The PDK used here is ASAP7 with modified .lib files: the timing, capacitance and power values were changed, while the .lef, .gds and wire RC files are unchanged. All results below are for the modified .lib, and differ from what the original PDK gives.

==> config.mk <==
export PLATFORM = asap7
export DESIGN_NAME = alu_ctrl
export DESIGN_NICKNAME = d
export VERILOG_FILES = /design/src/rtl/alu_ctrl_pkg.sv /design/src/rtl/alu_ctrl_decode.sv /design/src/rtl/alu_ctrl.sv
export SDC_FILE = /design/constraint.sdc
export NUM_CORES = 1
export LEC_CHECK = 0
export BC_NLDM_LIB_FILES = /design/modified/asap7sc7p5t_AO_RVT_FF_nldm_211120.lib /design/modified/asap7sc7p5t_INVBUF_RVT_FF_nldm_220122.lib /design/modified/asap7sc7p5t_OA_RVT_FF_nldm_211120.lib /design/modified/asap7sc7p5t_SIMPLE_RVT_FF_nldm_211120.lib /design/modified/asap7sc7p5t_SEQ_RVT_FF_nldm_220123.lib
export BUFFER_PORTS_ARGS = -buffer_cell BUFx2_ASAP7_75t_R
export CAP_MARGIN = 20
export CORE_UTILIZATION = 47
export CORNER = BC
export DETAILED_ROUTE_END_ITERATION = 12
export PLACE_DENSITY_LB_ADDON = 0.08
export SLEW_MARGIN = 20
export SYNTH_ARGS = -nofsm -noshare
export SYNTH_HDL_FRONTEND = slang
export SYNTH_SLANG_ARGS = --single-unit
==> constraint.sdc <==
# times in ps, capacitances in fF
create_clock -name clk -period 240 [get_ports clk]
set_input_delay 12 -clock clk [delete_from_list [all_inputs] [get_ports clk]]
set_output_delay 12 -clock clk [all_outputs]
set_load 0.5 [all_outputs]
==> src/rtl/alu_ctrl_pkg.sv <==
// alu_ctrl_pkg: instruction opcodes, ALU opcode map, FSM state encoding and field widths
// shared by the accumulator-machine sequencer and its decoder.
package alu_ctrl_pkg;

  localparam int OP_W     = 4;
  localparam int ALU_OP_W = 3;

  localparam logic [OP_W-1:0] OP_NOP = 4'h0;
  localparam logic [OP_W-1:0] OP_LDA = 4'h1;
  localparam logic [OP_W-1:0] OP_STO = 4'h2;
  localparam logic [OP_W-1:0] OP_ADD = 4'h3;
  localparam logic [OP_W-1:0] OP_SUB = 4'h4;
  localparam logic [OP_W-1:0] OP_AND = 4'h5;
  localparam logic [OP_W-1:0] OP_XOR = 4'h6;
  localparam logic [OP_W-1:0] OP_NEG = 4'h7;
  localparam logic [OP_W-1:0] OP_SCL = 4'h8;
  localparam logic [OP_W-1:0] OP_SEL = 4'h9;
  localparam logic [OP_W-1:0] OP_JMP = 4'hA;
  localparam logic [OP_W-1:0] OP_SKZ = 4'hB;
  localparam logic [OP_W-1:0] OP_HLT = 4'hC;

  localparam logic [ALU_OP_W-1:0] ALU_NOP = 3'b000;
  localparam logic [ALU_OP_W-1:0] ALU_ADD = 3'b001;
  localparam logic [ALU_OP_W-1:0] ALU_SUB = 3'b010;
  localparam logic [ALU_OP_W-1:0] ALU_AND = 3'b011;
  localparam logic [ALU_OP_W-1:0] ALU_XOR = 3'b100;
  localparam logic [ALU_OP_W-1:0] ALU_NEG = 3'b101;
  localparam logic [ALU_OP_W-1:0] ALU_SCL = 3'b110;
  localparam logic [ALU_OP_W-1:0] ALU_SEL = 3'b111;

  typedef enum logic [2:0] {
    ST_FETCH  = 3'd0,
    ST_DECODE = 3'd1,
    ST_OPER   = 3'd2,
    ST_EXEC   = 3'd3,
    ST_WB     = 3'd4,
    ST_HALT   = 3'd5
  } state_t;

endpackage

==> src/rtl/alu_ctrl_decode.sv <==
// alu_ctrl_decode: combinational instruction-op decoder. Illegal-op trapping (ops D..F)
// is reported only when ALU_CTRL_TRAP_EN is defined.
module alu_ctrl_decode
  import alu_ctrl_pkg::*;
(
  input  logic [OP_W-1:0]     op,
  output logic [ALU_OP_W-1:0] alu_opcode,
  output logic                is_alu,
  output logic                is_mem_rd,
  output logic                is_illegal
);

  always_comb begin
    alu_opcode = ALU_NOP;
    is_alu     = 1'b0;
    // ALU ops 3..9 map contiguously onto ALU opcodes 1..7
    if (op >= OP_ADD && op <= OP_SEL) begin
      alu_opcode = ALU_OP_W'(op - 4'd2);
      is_alu     = 1'b1;
    end
    is_mem_rd = is_alu || (op == OP_LDA);
`ifdef ALU_CTRL_TRAP_EN
    is_illegal = (op > OP_HLT);
`else
    is_illegal = 1'b0;
`endif
  end

endmodule

==> src/rtl/alu_ctrl.sv <==
// alu_ctrl: fetch/decode/execute sequencer owning pc, ir and the accumulator for an external
// registered 8-bit ALU. Optional build macro: ALU_CTRL_TRAP_EN (halt with illegal=1 on ops D..F).
module alu_ctrl
  import alu_ctrl_pkg::*;
#(
  parameter int ADDR_W = 12,
  parameter int DATA_W = 8
) (
  input  logic                   clk,
  input  logic                   reset,
  output logic                   rom_rd,
  output logic [ADDR_W-1:0]      rom_addr,
  input  logic [OP_W+ADDR_W-1:0] rom_data,
  output logic                   ram_rd,
  output logic                   ram_wr,
  output logic [ADDR_W-1:0]      ram_addr,
  output logic [DATA_W-1:0]      ram_wdata,
  input  logic [DATA_W-1:0]      ram_rdata,
  output logic [ALU_OP_W-1:0]    alu_opcode,
  output logic [DATA_W-1:0]      alu_accum,
  output logic [DATA_W-1:0]      alu_data,
  input  logic [DATA_W-1:0]      alu_out,
  input  logic                   zero,
  output logic                   halted,
  output logic                   illegal
);

  state_t                   state, state_nxt;
  logic [ADDR_W-1:0]        pc;
  logic [OP_W+ADDR_W-1:0]   ir;
  logic [DATA_W-1:0]        acc;
  logic                     illegal_q;
  logic                     fetch_c;

  logic [OP_W-1:0]          op;
  logic [ADDR_W-1:0]        addr;
  logic [ALU_OP_W-1:0]      dec_alu_opcode;
  logic                     dec_is_alu;
  logic                     dec_is_mem_rd;
  logic                     dec_is_illegal;

  assign op   = ir[ADDR_W +: OP_W];
  assign addr = ir[ADDR_W-1:0];

  alu_ctrl_decode u_decode (
    .op         (op),
    .alu_opcode (dec_alu_opcode),
    .is_alu     (dec_is_alu),
    .is_mem_rd  (dec_is_mem_rd),
    .is_illegal (dec_is_illegal)
  );

  always_ff @(posedge clk or negedge reset) begin
    if (!reset) begin
      state     <= ST_FETCH;
      pc        <= '0;
      ir        <= '0;
      acc       <= '0;
      illegal_q <= 1'b0;
    end else begin
      state <= state_nxt;
      case (state)
        ST_DECODE: begin
          ir <= rom_data;
          pc <= pc + ADDR_W'(1);
        end
        ST_OPER: begin
          if (dec_is_illegal)
            illegal_q <= 1'b1;
          else if (op == OP_JMP)
            pc <= addr;
          else if (op == OP_SKZ && zero)
            pc <= pc + ADDR_W'(1);
        end
        ST_EXEC: if (op == OP_LDA) acc <= ram_rdata;
        ST_WB:   acc <= alu_out;
        default: ;
      endcase
    end
  end

  always_comb begin
    state_nxt  = state;
    fetch_c    = 1'b0;
    ram_rd     = 1'b0;
    ram_wr     = 1'b0;
    alu_opcode = ALU_NOP;
    alu_data   = '0;
    case (state)
      ST_FETCH: begin
        fetch_c   = 1'b1;
        state_nxt = ST_DECODE;
      end
      ST_DECODE: state_nxt = ST_OPER;
      ST_OPER: begin
        if (dec_is_illegal || op == OP_HLT) begin
          state_nxt = ST_HALT;
        end else if (dec_is_mem_rd) begin
          ram_rd    = 1'b1;
          state_nxt = ST_EXEC;
        end else begin
          ram_wr    = (op == OP_STO);
          state_nxt = ST_FETCH;
        end
      end
      ST_EXEC: begin
        if (dec_is_alu) begin
          alu_opcode = dec_alu_opcode;
          alu_data   = ram_rdata;
          state_nxt  = ST_WB;
        end else begin
          state_nxt = ST_FETCH;
        end
      end
      ST_WB:   state_nxt = ST_FETCH;
      ST_HALT: state_nxt = ST_HALT;
      default: state_nxt = ST_FETCH;
    endcase
  end

  // reset parks the FSM in FETCH; keep the ROM strobe quiet until reset is released
  assign rom_rd    = fetch_c & reset;
  assign rom_addr  = pc;
  assign ram_addr  = addr;
  assign ram_wdata = acc;
  assign alu_accum = acc;
  assign halted    = (state == ST_HALT);
  assign illegal   = illegal_q;

endmodule

==> asap7_excerpts/config.mk <==
# From asap7/config.mk (excerpt)
# The design's config.mk overrides what is set with ?=.
export DONT_USE_CELLS          = *x1p*_ASAP7* *xp*_ASAP7*
export DONT_USE_CELLS          += SDF* ICG*
export PLACE_DENSITY ?= 0.60
export MIN_ROUTING_LAYER       ?= M2
export MIN_CLK_ROUTING_LAYER   ?= M4
export MAX_ROUTING_LAYER       ?= M7
==> asap7_excerpts/tech.lef <==
# From asap7/lef/asap7_tech_1x_201209.lef (excerpt)
LAYER M1
  TYPE ROUTING ;
  DIRECTION VERTICAL ;
  PITCH 0.036 ;
  WIDTH 0.018 ;
END M1
LAYER M2
  TYPE ROUTING ;
  DIRECTION HORIZONTAL ;
  WIDTH 0.018 ;
  PITCH 0.045 0.036 ;
END M2
LAYER M3
  TYPE ROUTING ;
  DIRECTION VERTICAL ;
  PITCH 0.036 ;
  WIDTH 0.018 ;
END M3
LAYER M4
  TYPE ROUTING ;
  DIRECTION HORIZONTAL ;
  PITCH 0.048 ;
  WIDTH 0.024 ;
END M4
LAYER M5
  TYPE ROUTING ;
  DIRECTION VERTICAL ;
  PITCH 0.048 ;
  WIDTH 0.024 ;
END M5
LAYER M6
  TYPE ROUTING ;
  DIRECTION HORIZONTAL ;
  PITCH 0.064 ;
  WIDTH 0.032 ;
END M6
LAYER M7
  TYPE ROUTING ;
  DIRECTION VERTICAL ;
  PITCH 0.064 ;
  WIDTH 0.032 ;
  TYPE ROUTING ;
  DIRECTION VERTICAL ;
END M7
# From asap7/lef/asap7sc7p5t_28_R_1x_220121a.lef (excerpt)
SITE asap7sc7p5t
  CLASS CORE ;
  SIZE 0.054 BY 0.270 ;
END asap7sc7p5t
==> asap7_excerpts/setRC.tcl <==
# From asap7/setRC.tcl (excerpt)
# Resistance in kohm and capacitance in fF, per um of wire. Final timing uses extracted values instead.
set_layer_rc -layer M2 -resistance 4.62311E-02 -capacitance 1.84542E-01
set_layer_rc -layer M3 -resistance 3.63251E-02 -capacitance 1.53955E-01
set_layer_rc -layer M4 -resistance 2.03083E-02 -capacitance 1.89434E-01
set_layer_rc -layer M5 -resistance 1.93005E-02 -capacitance 1.71593E-01
set_layer_rc -layer M6 -resistance 1.18619E-02 -capacitance 1.76146E-01
set_layer_rc -layer M7 -resistance 1.25311E-02 -capacitance 1.47030E-01
set_wire_rc -signal -resistance 3.23151E-02 -capacitance 1.73323E-01
set_wire_rc -clock -resistance 5.13971E-02 -capacitance 1.44549E-01
==> asap7_excerpts/modified/cells.lib <==
/* modified .lib: these are not the original PDK's values */
/* An excerpt, not the whole library; the values are the modified ones that the flow read. Cells:
   for some kinds of gate, the type with the most instances after synthesis (run 1). Some cells of
   the worst setup path after synthesis (run 1) are included. Some of that path's arcs have their
   delay table, with only the index points near the path's slews and loads. Of an arc's conditions,
   only those that set its delay on the path are kept. Further tables are examples, with their first
   few index points only. All files have the units and conditions of the first. Everything else is
   left out. */
/* /design/modified/asap7sc7p5t_AO_RVT_FF_nldm_211120.lib (modified) */
library (asap7sc7p5t_AO_RVT_FF_nldm_211120) {
  delay_model : table_lookup;
  capacitive_load_unit (1,ff);
  leakage_power_unit : "1pW";
  time_unit : "1ps";
  voltage_unit : "1V";
  nom_voltage : 0.77;
  lu_table_template (delay_template_7x7_x1) {
    variable_1 : input_net_transition;
    variable_2 : total_output_net_capacitance;
  }
  power_lut_template (power_template_7x7_x1) {
    variable_1 : input_transition_time;
    variable_2 : total_output_net_capacitance;
  }
  cell (AO21x1_ASAP7_75t_R) {
    area : 0.08748;
    leakage_power () {
      value : 63.9718;
    }
    pin (Y) {
      direction : output;
      function : "(A1 * A2) + (B)";
      timing () {
        related_pin : "B";
        timing_sense : positive_unate;
        timing_type : combinational;
        when : "(!A1 * A2)";
        cell_rise (delay_template_7x7_x1) {
          index_1 ("5, 10, 20");
          index_2 ("0.72, 1.44, 2.88");
          values ( \
            "12.4116, 14.9732, 19.6747", \
            "14.1982, 16.7261, 21.4423", \
            "16.744, 19.3242, 24.0875" \
          );
        }
      }
      internal_power () {
        related_pin : "B";
        when : "(!A1 * !A2)";
        rise_power (power_template_7x7_x1) {
          index_1 ("5, 10");
          index_2 ("0.72, 1.44, 2.88");
          values ( \
            "0.138265, 0.14477, 0.150411", \
            "0.131626, 0.136978, 0.142817" \
          );
        }
      }
    }
    pin (A1) {
      direction : input;
      capacitance : 0.675809;
    }
    pin (A2) {
      direction : input;
      capacitance : 0.691249;
    }
    pin (B) {
      direction : input;
      capacitance : 0.691565;
    }
  }
}
/* /design/modified/asap7sc7p5t_INVBUF_RVT_FF_nldm_220122.lib (modified) */
library (asap7sc7p5t_INVBUF_RVT_FF_nldm_211120) {
  lu_table_template (delay_template_7x7_x1) {
    variable_1 : input_net_transition;
    variable_2 : total_output_net_capacitance;
  }
  power_lut_template (power_template_7x7_x1) {
    variable_1 : input_transition_time;
    variable_2 : total_output_net_capacitance;
  }
  cell (BUFx2_ASAP7_75t_R) {
    area : 0.0729;
    leakage_power () {
      value : 51.3174;
    }
    pin (Y) {
      direction : output;
      function : "A";
      internal_power () {
        related_pin : "A";
        rise_power (power_template_7x7_x1) {
          index_1 ("5, 10");
          index_2 ("1.44, 2.88, 5.76");
          values ( \
            "0.177993, 0.186115, 0.194737", \
            "0.172665, 0.179738, 0.187945" \
          );
        }
      }
    }
    pin (A) {
      direction : input;
      capacitance : 0.461634;
    }
  }
  cell (BUFx3_ASAP7_75t_R) {
    area : 0.08748;
    pin (Y) {
      direction : output;
      function : "A";
      timing () {
        related_pin : "A";
        timing_sense : positive_unate;
        timing_type : combinational;
        cell_fall (delay_template_7x7_x1) {
          index_1 ("5, 10, 20");
          index_2 ("2.88, 5.76, 11.52");
          values ( \
            "15.8536, 18.9774, 24.4948", \
            "17.7109, 20.827, 26.3465", \
            "21.2535, 24.3754, 29.9097" \
          );
        }
      }
    }
    pin (A) {
      direction : input;
      capacitance : 0.55481;
    }
  }
  cell (BUFx4f_ASAP7_75t_R) {
    area : 0.11664;
    pin (Y) {
      direction : output;
      function : "A";
      timing () {
        related_pin : "A";
        timing_sense : positive_unate;
        timing_type : combinational;
        cell_fall (delay_template_7x7_x1) {
          index_1 ("10, 20");
          index_2 ("2.88, 5.76, 11.52");
          values ( \
            "16.6811, 19.2025, 23.5352", \
            "20.2007, 22.6716, 27.0215" \
          );
        }
      }
    }
    pin (A) {
      direction : input;
      capacitance : 0.87196;
    }
  }
  cell (INVx1_ASAP7_75t_R) {
    area : 0.04374;
    leakage_power () {
      value : 19.2436;
    }
    pin (Y) {
      direction : output;
      function : "!A";
      timing () {
        related_pin : "A";
        timing_sense : negative_unate;
        timing_type : combinational;
        cell_rise (delay_template_7x7_x1) {
          index_1 ("5, 10, 20");
          index_2 ("0.72, 1.44");
          values ( \
            "6.79544, 9.37931", \
            "8.72925, 11.5796", \
            "11.466, 15.2521" \
          );
        }
      }
    }
    pin (A) {
      direction : input;
      capacitance : 0.55381;
    }
  }
}
/* /design/modified/asap7sc7p5t_OA_RVT_FF_nldm_211120.lib (modified) */
library (asap7sc7p5t_OA_RVT_FF_nldm_211120) {
  lu_table_template (delay_template_7x7_x1) {
    variable_1 : input_net_transition;
    variable_2 : total_output_net_capacitance;
  }
  cell (OA21x2_ASAP7_75t_R) {
    area : 0.10206;
    leakage_power () {
      value : 71.0358;
    }
    pin (Y) {
      direction : output;
      function : "(A1 * B) + (A2 * B)";
      timing () {
        related_pin : "A1";
        timing_sense : positive_unate;
        timing_type : combinational;
        cell_rise (delay_template_7x7_x1) {
          index_1 ("5, 10");
          index_2 ("1.44, 2.88");
          values ( \
            "15.9379, 18.5166", \
            "17.4271, 20.0065" \
          );
        }
      }
    }
    pin (A1) {
      direction : input;
      capacitance : 0.51942;
    }
    pin (A2) {
      direction : input;
      capacitance : 0.544732;
    }
    pin (B) {
      direction : input;
      capacitance : 0.53451;
    }
  }
}
/* /design/modified/asap7sc7p5t_SIMPLE_RVT_FF_nldm_211120.lib (modified) */
library (asap7sc7p5t_SIMPLE_RVT_FF_nldm_250407) {
  lu_table_template (delay_template_7x7) {
    variable_1 : input_net_transition;
    variable_2 : total_output_net_capacitance;
  }
  cell (AND3x1_ASAP7_75t_R) {
    area : 0.08748;
    cell_leakage_power : 44.4928;
    leakage_power () {
      value : 44.4928;
    }
    pin (Y) {
      direction : output;
      function : "(A * B * C)";
      timing () {
        related_pin : "A";
        timing_sense : positive_unate;
        timing_type : combinational;
        cell_rise (delay_template_7x7) {
          index_1 ("5, 10, 20");
          index_2 ("0.72, 1.44");
          values ( \
            "20.524, 23.8597", \
            "22.1603, 25.4774", \
            "25.4036, 28.7382" \
          );
        }
      }
    }
    pin (A) {
      direction : input;
      capacitance : 0.75132;
    }
    pin (B) {
      direction : input;
      capacitance : 0.704314;
    }
    pin (C) {
      direction : input;
      capacitance : 0.74223;
    }
  }
  cell (NAND2x2_ASAP7_75t_R) {
    area : 0.1458;
    cell_leakage_power : 125.6;
    leakage_power () {
      value : 125.6;
    }
    pin (Y) {
      direction : output;
      function : "(!A) + (!B)";
      timing () {
        related_pin : "A";
        timing_sense : negative_unate;
        timing_type : combinational;
        cell_rise (delay_template_7x7) {
          index_1 ("40, 80");
          index_2 ("2.88, 5.76, 11.52");
          values ( \
            "25.3529, 32.3236, 43.5721", \
            "34.5147, 43.6784, 58.4171" \
          );
        }
      }
    }
    pin (A) {
      direction : input;
      capacitance : 1.8472;
    }
    pin (B) {
      direction : input;
      capacitance : 1.95515;
    }
  }
  cell (NOR2x1_ASAP7_75t_R) {
    area : 0.08748;
    cell_leakage_power : 30.2761;
    leakage_power () {
      value : 30.2761;
    }
    pin (Y) {
      direction : output;
      function : "(!A * !B)";
      timing () {
        related_pin : "B";
        timing_sense : negative_unate;
        timing_type : combinational;
        cell_rise (delay_template_7x7) {
          index_1 ("10, 20, 40");
          index_2 ("0.72, 1.44");
          values ( \
            "6.39515, 8.20419", \
            "7.93331, 10.3552", \
            "9.99404, 13.142" \
          );
        }
        cell_fall (delay_template_7x7) {
          index_1 ("40, 80");
          index_2 ("5.76, 11.52, 23.04");
          values ( \
            "24.8421, 36.8709, 60.1459", \
            "32.3479, 47.3784, 71.4274" \
          );
        }
      }
    }
    pin (A) {
      direction : input;
      capacitance : 1.22017;
    }
    pin (B) {
      direction : input;
      capacitance : 1.23669;
    }
  }
  cell (OR4x1_ASAP7_75t_R) {
    area : 0.10206;
    cell_leakage_power : 51.9005;
    leakage_power () {
      value : 51.9005;
    }
    pin (Y) {
      direction : output;
      function : "(A) + (B) + (C) + (D)";
      timing () {
        related_pin : "A";
        timing_sense : positive_unate;
        timing_type : combinational;
        cell_rise (delay_template_7x7) {
          index_1 ("5, 10");
          index_2 ("0.72, 1.44, 2.88");
          values ( \
            "10.5726, 12.7555, 16.8495", \
            "12.0832, 14.2688, 18.3747" \
          );
        }
      }
    }
    pin (A) {
      direction : input;
      capacitance : 0.492698;
    }
    pin (B) {
      direction : input;
      capacitance : 0.460234;
    }
    pin (C) {
      direction : input;
      capacitance : 0.459251;
    }
    pin (D) {
      direction : input;
      capacitance : 0.472832;
    }
  }
  cell (TIEHIx1_ASAP7_75t_R) {
    area : 0.04374;
    cell_leakage_power : 0.700525;
    leakage_power () {
      value : 0.700525;
    }
    pin (H) {
      direction : output;
      function : "1";
    }
  }
  cell (XNOR2x2_ASAP7_75t_R) {
    area : 0.16038;
    cell_leakage_power : 103.425;
    leakage_power () {
      value : 103.425;
    }
    pin (Y) {
      direction : output;
      function : "(A * B) + (!A * !B)";
      timing () {
        related_pin : "A";
        timing_sense : non_unate;
        timing_type : combinational;
        cell_rise (delay_template_7x7) {
          index_1 ("5, 10");
          index_2 ("1.44, 2.88, 5.76");
          values ( \
            "20.1132, 22.3126, 26.2613", \
            "21.234, 23.4386, 27.3833" \
          );
        }
      }
    }
    pin (A) {
      direction : input;
      capacitance : 1.01731;
    }
    pin (B) {
      direction : input;
      capacitance : 0.95348;
    }
  }
}
/* /design/modified/asap7sc7p5t_SEQ_RVT_FF_nldm_220123.lib (modified) */
library (asap7sc7p5t_SEQ_RVT_FF_nldm_220123) {
  lu_table_template (delay_template_7x7) {
    variable_1 : input_net_transition;
    variable_2 : total_output_net_capacitance;
  }
  power_lut_template (passive_power_template_7x1) {
    variable_1 : input_transition_time;
  }
  cell (DFFASRHQNx1_ASAP7_75t_R) {
    area : 0.37908;
    leakage_power () {
      value : 99.1489;
    }
    pin (QN) {
      direction : output;
      function : "IQN";
      timing () {
        related_pin : "CLK";
        timing_sense : non_unate;
        timing_type : rising_edge;
        cell_fall (delay_template_7x7) {
          index_1 ("5, 10, 20");
          index_2 ("5.76, 11.52, 23.04");
          values ( \
            "62.5928, 79.8375, 110.621", \
            "64.2966, 81.5407, 112.298", \
            "67.4103, 84.6514, 115.402" \
          );
        }
      }
    }
    pin (CLK) {
      direction : input;
      capacitance : 0.483026;
      internal_power () {
        when : "(!D * !RESETN * !SETN * !QN)";
        rise_power (passive_power_template_7x1) {
          index_1 ("5, 10, 20");
          values ( \
            "0.39471, 0.388999, 0.383467" \
          );
        }
      }
    }
    pin (D) {
      direction : input;
      capacitance : 0.598492;
    }
    pin (RESETN) {
      direction : input;
      capacitance : 0.770793;
    }
    pin (SETN) {
      direction : input;
      capacitance : 1.11788;
    }
    ff (IQN,IQNN) {
      clear : "!SETN";
      clocked_on : "CLK";
      next_state : "!D";
      preset : "!RESETN";
    }
  }
}
Results with the modified .lib:
Cells and area after synthesis (run 1), for the excerpt's cell types
{"lib_cell": "AO21x1", "n": 47, "total_area_um2": 4.112}
{"lib_cell": "DFFASRHQNx1", "n": 39, "total_area_um2": 14.784}
{"lib_cell": "INVx1", "n": 36, "total_area_um2": 1.575}
{"lib_cell": "BUFx2", "n": 29, "total_area_um2": 2.114}
{"lib_cell": "NOR2x1", "n": 24, "total_area_um2": 2.100}
{"lib_cell": "AND3x1", "n": 22, "total_area_um2": 1.925}
{"lib_cell": "OA21x2", "n": 20, "total_area_um2": 2.041}
{"lib_cell": "OR4x1", "n": 5, "total_area_um2": 0.510}
{"lib_cell": "BUFx3", "n": 5, "total_area_um2": 0.437}
{"lib_cell": "NAND2x2", "n": 2, "total_area_um2": 0.292}
{"lib_cell": "XNOR2x2", "n": 1, "total_area_um2": 0.160}
{"lib_cell": "BUFx4f", "n": 1, "total_area_um2": 0.117}
{"lib_cell": "TIEHIx1", "n": 1, "total_area_um2": 0.044}
{"lib_cell": "other types (23)", "n": 54, "total_area_um2": 6.313}
{"lib_cell": "total", "n": 286, "total_area_um2": 36.523}

Cell delays on the worst setup path before layout (run 1)
OpenSTA, ideal clock, no wires.
{"block": "synth_launch", "path_type": "reg-to-reg", "launch_clk_at_ps": 0.0}
{"lib_cell": "DFFASRHQNx1", "arc": "CLK -> QN", "edges": "rise -> fall", "input_slew_ps": 0.0, "load_cap_fF": 6.87, "cell_delay_ps": 64.2}
{"lib_cell": "NAND2x2", "arc": "A -> Y", "edges": "fall -> rise", "input_slew_ps": 50.5, "load_cap_fF": 5.59, "cell_delay_ps": 34.9}
{"lib_cell": "NOR2x1", "arc": "B -> Y", "edges": "rise -> fall", "input_slew_ps": 40.4, "load_cap_fF": 6.22, "cell_delay_ps": 25.9}
{"lib_cell": "AO21x1", "arc": "B -> Y", "edges": "fall -> fall", "input_slew_ps": 33.0, "load_cap_fF": 0.55, "cell_delay_ps": 23.7}
{"lib_cell": "BUFx3", "arc": "A -> Y", "edges": "fall -> fall", "input_slew_ps": 8.4, "load_cap_fF": 8.28, "cell_delay_ps": 22.6}
{"lib_cell": "BUFx4f", "arc": "A -> Y", "edges": "fall -> fall", "input_slew_ps": 19.3, "load_cap_fF": 7.80, "cell_delay_ps": 24.0}
{"lib_cell": "NOR2x1", "arc": "B -> Y", "edges": "fall -> rise", "input_slew_ps": 15.2, "load_cap_fF": 0.68, "cell_delay_ps": 7.1}
{"lib_cell": "AO21x1", "arc": "B -> Y", "edges": "rise -> rise", "input_slew_ps": 9.0, "load_cap_fF": 0.60, "cell_delay_ps": 13.4}
{"block": "synth_path_end", "t_arrival_ps": 215.8, "required_ps": 223.5, "slack_ps": 7.7}

Results with the modified .lib:
==> results of run 1 <==
sequential cells by signal, summed over array words and instances (netlist names):
register   count
ir            16
rom_addr      12
alu_accum      8
state          3
kinds of logic after synthesis:
family          Yosys count  synth area share
simple gates             73             0.194
compound gates           93             0.259
xor+xnor                  1           0.00439
buf+inv                  78             0.136
flops                    39             0.405
other cells               2           0.00240
cells in the mapped netlist, drive strengths merged:
library cell  count
NOR3              1
OR5               3
OR3               5
OA21             20
INV              40
OR2               4
AND5              1
NAND2             3
AO221             1
AND2              4
OR4               5
AOI21             2
TIELO             1
BUF              38
AO22              6
AO32              2
AND3             22
TIEHI             1
XNOR2             1
OAI21             4
NOR2             24
AO21             49
AOI22             2
OA211             5
AND4              1
OAI22             2
DFFASRHQN        39
per-layer routing:
layer	track usage	routed length, µm	vias to the layer above
M3	0.169	393	209
M5	0.0300	51	0
M1	-	-	1217
M2	0.198	304	1669
M7	0	0	-
M4	0.0385	97	62
M6	0	0	0
cell usage in the layout, fill, tap and decap left out, types with 2 or more instances in the layout:
master       netlist  final
BUFx2             29    131
AO21x1            47     46
DFFASRHQNx1       39     39
TIEHIx1            1     39
INVx1             36     35
NOR2x1            24     24
AND3x1            22     20
OA21x2            20     20
BUFx3              5     19
OR3x1              5      5
OA211x2            5      5
OR4x1              5      5
INVx2              3      4
AO21x2             2      4
OR2x2              4      4
OAI21x1            4      4
AO22x2             4      4
OR5x1              3      3
AND3x4             0      2
AND2x4             2      2
AND2x2             2      2
NAND2x2            2      2
AO22x1             2      2
AOI21x1            2      2
AOI22x1            2      2
AO32x1             2      2
OAI22x1            2      2
BUFx6f             3      2
worst max-delay path: cells and delay by family, from the launching register on:
family / cells / cell delay [ps]
AOI/OAI and AO/OA: 1 / 31
buffers and inverters: 2 / 38
and+or+nand+nor: 2 / 47
DFF: 1 / 57
layout make-up:
type	instances	area (µm²)	area share
Sequential cell	39	14.8	0.299
Clock inverter	2	0.190	0.00383
Inverter	40	1.87	0.0377
Multi-Input combinational cell	168	17.0	0.345
Tap cell	64	1.87	0.0377
Clock buffer	6	0.685	0.0139
Timing Repair Buffer	148	11.3	0.228
Tie cell	40	1.75	0.0354
metrics by stage:
step | setup TNS [ps] | power (µW)
6_report | 0 | 1610
2_1_floorplan | 0 | 1260
3_5_place_dp | -2.33 | 1400
3_3_place_gp | -0.342 | 1390
5_1_grt | 0 | 1670
4_1_cts | 0 | 1590
how the worst max path moves through the flow:
stage                    endpoint  cells after the start  slack, ps
finish                alu_data[5]                      5          8
global route          alu_data[5]                      5        0.9
CTS                 alu_opcode[2]                      5        0.5
detailed placement    rom_addr[0]                      5         -2
global placement      rom_addr[0]                      5       -0.3
floorplan            alu_accum[6]                      7          8
power breakdown:
group	leakage, µW	internal [µW]	switching [µW]	total [µW]
Clock	0.000407	57.0	88.7	146
Sequential	0.00230	464	92.5	556
Combinational	0.0135	441	469	910
what timing repair did:
| action | in CTS | in global routing |
|---|---|---|
| hold buffers | 36 | 1 |
| cloned | 1 | 0 |
| pin swaps | 1 | 1 |
| resized for setup | 3 | 5 |
| endpoints found under the setup margin | 14 | 12 |
| hold endpoints to repair | 62 | 1 |
| setup buffers | 7 | 2 |
==> metrics, run 1 <==
status finished, final reports clean; post-synthesis sequential area ratio 0.405; YS warnings 1; Initial Utilization 0.483; die area 117 µm²; Clock Skews 5.01 ps; RSZ-0062 raised after global routing no; Final Setup Violations 0; synth top area cells DFFASRHQNx1 40%, AO21x1 11%, BUFx2 5.8%; DR vias between 3000 and 4000; Chip Width 10.8 µm; Post-Synthesis Cell Area 36.5 µm²; fmax 4.31 GHz; ANT cells 0; Yosys reg bits 39; CP Class flop to primary output; fin util 0.654; Max FO, Critical Path 6; max cap viols 0; Critical Path AT 220 ps; Yosys top cell area share 0.405; Synth Instances ~290; Hold WS 3.23 ps; Design Area, Final 49.4 µm²; Via-to-Cell Ratio 6.23; Power Dens Cells 32600 nW/µm²; HPWL Detailed 610 µm; WL final 848 µm; CTS Sinks 39; largest area contributor in the netlist DFFASRHQNx1; number of library cell types mapped by synthesis 36; Period minus WS final 232 ps; DRC Markers 0; CTS tree done; Setup crit start kind flop; FF-to-FF path depth 7; fraction of layout cells with a size suffix above 1 0.472; Tcrit/Tclk final 0.966; crit-path cells BUFx6f, AND3x4, AO21x2, AND3x1, BUFx2; final hold violation count 0; Tightest Pin Transition 104 ps; Lkg Pwr 0.0162 µW; Hold/Removal Path Class input pin to asynchronous set/reset pin; global-route wire length before repair 1300 µm; Num CTS Buffers 5; number of DRC markers in iteration 0 90; final worst slack 8.22 ps; GRT Total Usage 0.0887; placed instance area 44.6 µm²; Die Height ~11 µm; peak supply drop 8.55 mV; highest cell delay on the worst timing path approximately 57 ps; pre-CTS setup slack -2.33 ps; DR WL/cell roughly 1.7 µm; Root Driver BUFx2; clk buf depth 2; I/O pin count 91; Placer Congestion 0.549; Worst-path clk slew between 30 and 40 ps; CTS H-Tree Depth 2; TritonRoute pass-1 iters 4; Worst R2R End rom_addr[11]; grt ovf 0; Post-Layout Cell Count 507; largest net degree at the start of global routing 40; vias in the first global route approximately 2900; Reg-to-Reg Start state[2]; critical path startpoint ir[13]; fill cell total of the finished layout 425; Crit-path slowest cell DFFASRHQNx1; Slew Viols, Final 0; final net count 477; Routed Antenna Nets 0; Area Overhead vs Synth 35.4%; FF-to-FF setup slack 10 ps; Core ar. 75.6 µm²; Avg Cell Area, Syn roughly 0.13 µm²; Worst-Skew Late Latency 46 ps; Crit path required time 228 ps; placed insts 452; num rows 32; crit end category primary output; headroom to the max-slew limit 0.676; I/O Buffers 89
No activity file was read; power rests on OpenSTA's default activity.
==> inputs of run 2 (changes only) <==
ABC_AREA = 1   (was unset)
CORE_UTILIZATION = 48   (was 47)
SKIP_LAST_GASP = 1   (was unset)
Results with the modified .lib:
==> run 2 against run 1 <==
Against the previous run:
- non-clock buffer count rose by 16
- critical path depth rose by 1
- via count fell by 0.95%
- design area rose by 9.0%
- clock power fell by 20%
- critical path type unchanged
- critical endpoint is now alu_data[7]
- largest cell class unchanged
==> metrics, run 2 <==
status finished, final reports clean; Clock Skews 4.20 ps; combinational family with the most area after synthesis simple AND/OR/NAND/NOR gates; Tcrit/Tclk final 0.968; Crit path required time ~230 ps; Setup crit start kind flop; FF-to-FF path depth 6; Chip Width 11.2 µm; synth top area cells DFFASRHQNx1 36%, NOR2x1 17%, OAI21x1 6.3%; peak supply drop just over 8 mV; final net count 535; Yosys reg bits 39; Power Dens Cells 28900 nW/µm²; Synth Instances 333; number of library cell types mapped by synthesis 27; num rows 33; Critical Path AT between 200 and 250 ps; max FFs per register 16; Yosys top cell area share 0.364; FF-to-FF setup slack 16 ps; YS warnings 1; CTS H-Tree Depth 2; vias in the first global route around 3000; Worst R2R End alu_accum[3]; Post-Synthesis Cell Area 40.7 µm²; RSZ-0062 raised after global routing yes; fmax 4.30 GHz; fraction of layout cells with a size suffix above 1 0.411; Compound-Gate Fraction of Synth Area 0.172; count leader, synth NOR2x1; largest area contributor in the netlist DFFASRHQNx1; FF+latch area 14.8 µm²; GRT Total Usage 0.0782; Power Total 1560 µW; largest net degree at the start of global routing 40; I/O pin count between 90 and 100; number of DRC markers in iteration 0 94; xor/xnor share of the synthesized area 0.0118; Hold/Removal Path Class input pin to asynchronous set/reset pin; Top reg by flops ir; Routed Antenna Nets 0; DR vias ~3100; fin util 0.663; Root Driver BUFx2; Die Height 11.2 µm; Placer Congestion 0.541; final hold violation count 0; Post-synth ARST share 1.00; crit end category primary output; Period minus WS final 232 ps; ANT cells 0; Max FO, Critical Path 12; Final Setup Violations 0; grt ovf 0; DRC Markers 0; multi-input logic area 19.7 µm²; clk buf depth 2; headroom to the max-slew limit 0.697; Via-to-Cell Ratio about 5.5; Tightest Pin Transition 97.1 ps; die area 126 µm²; Worst-Skew Late Latency 44 ps; post-synthesis sequential area ratio 0.364; area share of fa/ha/maj cells after synthesis 0; Initial Utilization 0.500; Simple-Gate Fraction of Synth Area 0.298; Core ar. 81.3 µm²; Num CTS Buffers 5; WL final 777 µm; Worst-path clk slew between 20 and 30 ps; HPWL Detailed 585 µm; Slew Viols, Final 0; global-route wire length before repair around 1300 µm; I/O Buffers 89; CTS Sinks 39; commonest non-fill, non-tap cell in the layout BUFx2; CTS tree done; Synth top cells by count 77 x NOR2x1, 49 x INVx1, 39 x DFFASRHQNx1; DR WL/cell 1.37 µm; Synth Flop Type DFFASRHQNx1; Avg Cell Area, Syn 0.122 µm²; Lkg Pwr about 0.017 µW; CP Class flop to primary output; TritonRoute pass-1 iters 3; Reg-to-Reg Start state[1]; Area Overhead vs Synth 32.5%; most frequent cells in the layout 144 x BUFx2, 76 x NOR2x1, 49 x INVx1; fill cell total of the finished layout between 400 and 500; max cap viols 0
## run 2: final cells by class
type                            instances  share of cell area
Multi-Input combinational cell        194               0.366
Sequential cell                        39               0.274
Timing Repair Buffer                  164               0.231
Inverter                               56              0.0487
Tap cell                               66              0.0357
Tie cell                               40              0.0325
Clock buffer                            7              0.0106
Clock inverter                          1             0.00135
## run 2: worst max-delay path by stage
stage          startpoint           end  slack [ps]
6_report         state[2]   alu_data[7]           8
5_1_grt          state[2]   alu_data[7]        -0.9
4_1_cts          state[2]   alu_data[7]           4
3_5_place_dp     state[2]  rom_addr[10]          19
3_3_place_gp     state[2]  rom_addr[10]          22
2_1_floorplan    state[0]  rom_addr[11]          29
## run 2: logic make-up (layout without fill, tap and decap cells)
logic type             count (synthesis)  after routing
flip-flops                            39             39
AND/OR/NAND/NOR                      125            125
buffers and inverters                 98            228
other                                  2             40
AO/OA/AOI/OAI                         66             66
XOR/XNOR                               3              3
## run 2: report_power, final
part           switching, µW  internal, µW
Sequential              95.3           458
Combinational            505           380
Clock                   77.8          39.6
Total                    678           878
## run 2: metrics by stage
step / instance area [µm²] / TNS [ps] / setup slack [ps] / hold WS [ps] / cells
floorplan: 42.3 / 0 / 29.5 / -6.76 / 371
global placement: 48.3 / 0 / 22.3 / 30.3 / 496
detailed placement: 48.3 / 0 / 19.4 / 30.6 / 496
CTS: 53.2 / 0 / 4.43 / 5.98 / 559
global route: 53.9 / -2.55 / -0.904 / 5.13 / 567
finish: 53.9 / 0 / 7.67 / 4.35 / 567
## run 2: repair_timing
| item | 4_1_cts | 5_1_grt |
|---|---|---|
| hold buffers | 50 | 0 |
| pin swaps | 0 | 1 |
| gates resized for setup | 2 | 0 |
| endpoints found under the hold margin | 64 | 0 |
| setup buffers | 5 | 8 |
| setup endpoints to repair | 11 | 11 |
## run 2: worst max-delay path: stages (launching register included)
cell and delay (ps):
DFFASRHQNx1 58, INVx4 18, NOR2x1 16, NAND2x2 21, NOR2x2 19, AND2x2 26, BUFx2 15
## run 2: routing by layer
layer	wire, µm	vias to the layer above	track usage	share of wire
M1	-	1276	-	-
M2	294	1628	0.173	0.38
M3	361	172	0.151	0.46
M4	82	51	0.0328	0.11
M5	38	0	0.0270	0.049
M6	0	0	0	0
M7	0	-	0	0
==> inputs of run 3 (changes only) <==
BUFFER_PORTS_ARGS = -buffer_cell BUFx4_ASAP7_75t_R   (was -buffer_cell BUFx2_ASAP7_75t_R)
Results with the modified .lib:
==> run 3 against run 2 <==
Against the previous run:
- first-iteration DRC count fell by 40%
- critical path depth did not move
- clock skew down 0.27 ps
- sequential power hardly changed
- sequential cell count unchanged
- global-route usage is essentially flat
- critical path type unchanged
- largest power group unchanged
==> metrics, run 3 (same netlist as run 2, synthesis figures left out) <==
Final Setup Violations 0; WL final 793 µm; Worst-Skew Late Latency roughly 43 ps; grt M4 use 0.0344; Worst R2R End rom_addr[11]; Num CTS Buffers 5; TritonRoute pass-1 iters 3; crit end category primary output; Lkg Pwr 0.0193 µW; Area Overhead vs Synth 38.5%; I/O Buffers 89; max FFs per register 16; fraction of layout cells with a size suffix above 1 0.401; cell family with most CP delay flip-flops; final net count 528; die area 126 µm²; DR vias 3054; Reg-to-Reg Start ir[15]; M2 Use GR 0.171; Power Total 1640 µW; highest cell delay on the worst timing path 55 ps; GRT Total Usage 0.0781; DR WL M3 369 µm; I/O pin count 91; CTS tree done; global-route wire length before repair 1270 µm; ANT cells 0; peak supply drop 8.72 mV; largest net degree at the start of global routing 40; Initial Utilization 0.500; Critical Path AT approximately 220 ps; CTS H-Tree Depth 2; Max FO, Critical Path 6; placed instance area 51.1 µm²; grt ovf 0; Hold EP alu_accum[7]; FF-to-FF setup slack 14 ps; M3 Use GR 0.152; Root Driver BUFx2; M2 Wirelength 307 µm; most frequent cells in the layout 85 x BUFx4, 77 x NOR2x1, 49 x INVx1; Placer Congestion 0.551; Die Height 11.2 µm; CP Class flop to primary output; Chip Width 11.2 µm; CTS Sinks 39; status finished, final reports clean; Power Dens Cells 29100 nW/µm²; max cap viols 0; Via-to-Cell Ratio between 5 and 6; commonest non-fill, non-tap cell in the layout BUFx4; Slew Viols, Final 0; num rows 33; Top reg by flops ir; crit-path cells BUFx3, AO21x1, OAI21x1, NOR2x1, AND2x2, BUFx6f; Hold/Removal Path Class input pin to flop; Clock Skews approximately 4 ps; headroom to the max-slew limit 0.564; HPWL Detailed roughly 600 µm; M4 WL 82 µm; Worst Hold Path Cells 4; DR WL/cell 1.42 µm; worst path bufs/invs 2; Tightest Pin Transition ~140 ps; GRT Max-Usage Layer M2; Worst-path clk slew 28 ps; clk buf depth 2; Crit-path slowest cell DFFASRHQNx1; FF-to-FF path depth 11; Period minus WS final 233 ps; DRC Markers 0; number of DRC markers in iteration 0 56; hold_sp ram_rdata[7]; vias in the first global route between 2000 and 3000; Design Area, Final roughly 56 µm²; Setup crit start kind flop; RSZ-0062 raised after global routing yes; Tcrit/Tclk final 0.972; Routed Antenna Nets 0; Core ar. 81.3 µm²; final hold violation count 0; Crit path required time roughly 230 ps; fmax 4.29 GHz
run 3: area by class of cell:
type	count	area (µm²)
sequential	39	14.8
tap	66	1.92
clock buffer	8	0.700
multi-input combinational	195	19.8
timing repair buffer	156	14.7
fill	448	25.0
inverter	56	2.62
tie	40	1.75
run 3: what timing repair did:
item,4_1_cts,5_1_grt
setup buffers,5,7
cloned,0,1
endpoints found under the setup margin,11,11
pin swaps,0,7
hold buffers,42,0
resized for setup,2,10
endpoints found under the hold margin,63,0
run 3: metal layers:
layer  vias up  share of wire
M1        1263              -
M7           -              0
M6           0              0
M5           0          0.042
M2        1585           0.39
M3         155           0.47
M4          51           0.10
run 3: how the worst max path moves through the flow:
stage | to | startpoint | cells after the start | slack (ps)
finish | alu_opcode[0] | ir[14] | 6 | 7
CTS | alu_data[7] | state[2] | 6 | 0.9
floorplan | rom_addr[11] | state[0] | 9 | 29
global route | alu_opcode[1] | ir[14] | 6 | -3
detailed placement | rom_addr[10] | state[1] | 9 | 23
global placement | rom_addr[11] | state[1] | 9 | 28
run 3: worst reg2reg max path, stage by stage, from the launching register on:
cell and delay (ps):
DFFASRHQNx1 51, BUFx3 20, BUFx3 16, BUFx3 18, NOR2x1 11, NAND2x2 14, NOR2x2 10, BUFx3 31
NAND2x1 16, OAI21x1 9, NOR2x1 11, NOR2x1 7
run 3: power by group:
part,internal [µW],leakage [µW],switching (µW)
Combinational,456,0.0167,511
Sequential,458,0.00234,91.9
Clock,45.7,0.000276,75.4
Total,959,0.0193,679
run 3: metrics by stage:
| step | worst slack (ps) | hold slack, ps | utilization | setup TNS, ps | std cells |
|---|---|---|---|---|---|
| after floorplan | 29.5 | -6.76 | - | 0 | 371 |
| after global placement | 27.7 | 29.0 | 0.628 | 0 | 497 |
| after detailed placement | 23.2 | 28.8 | 0.628 | 0 | 497 |
| after CTS | 0.858 | 2.10 | 0.681 | 0 | 552 |
| after global routing | -3.29 | 0.547 | 0.692 | -14.6 | 560 |
| final | 6.70 | 3.64 | 0.692 | 0 | 560 |
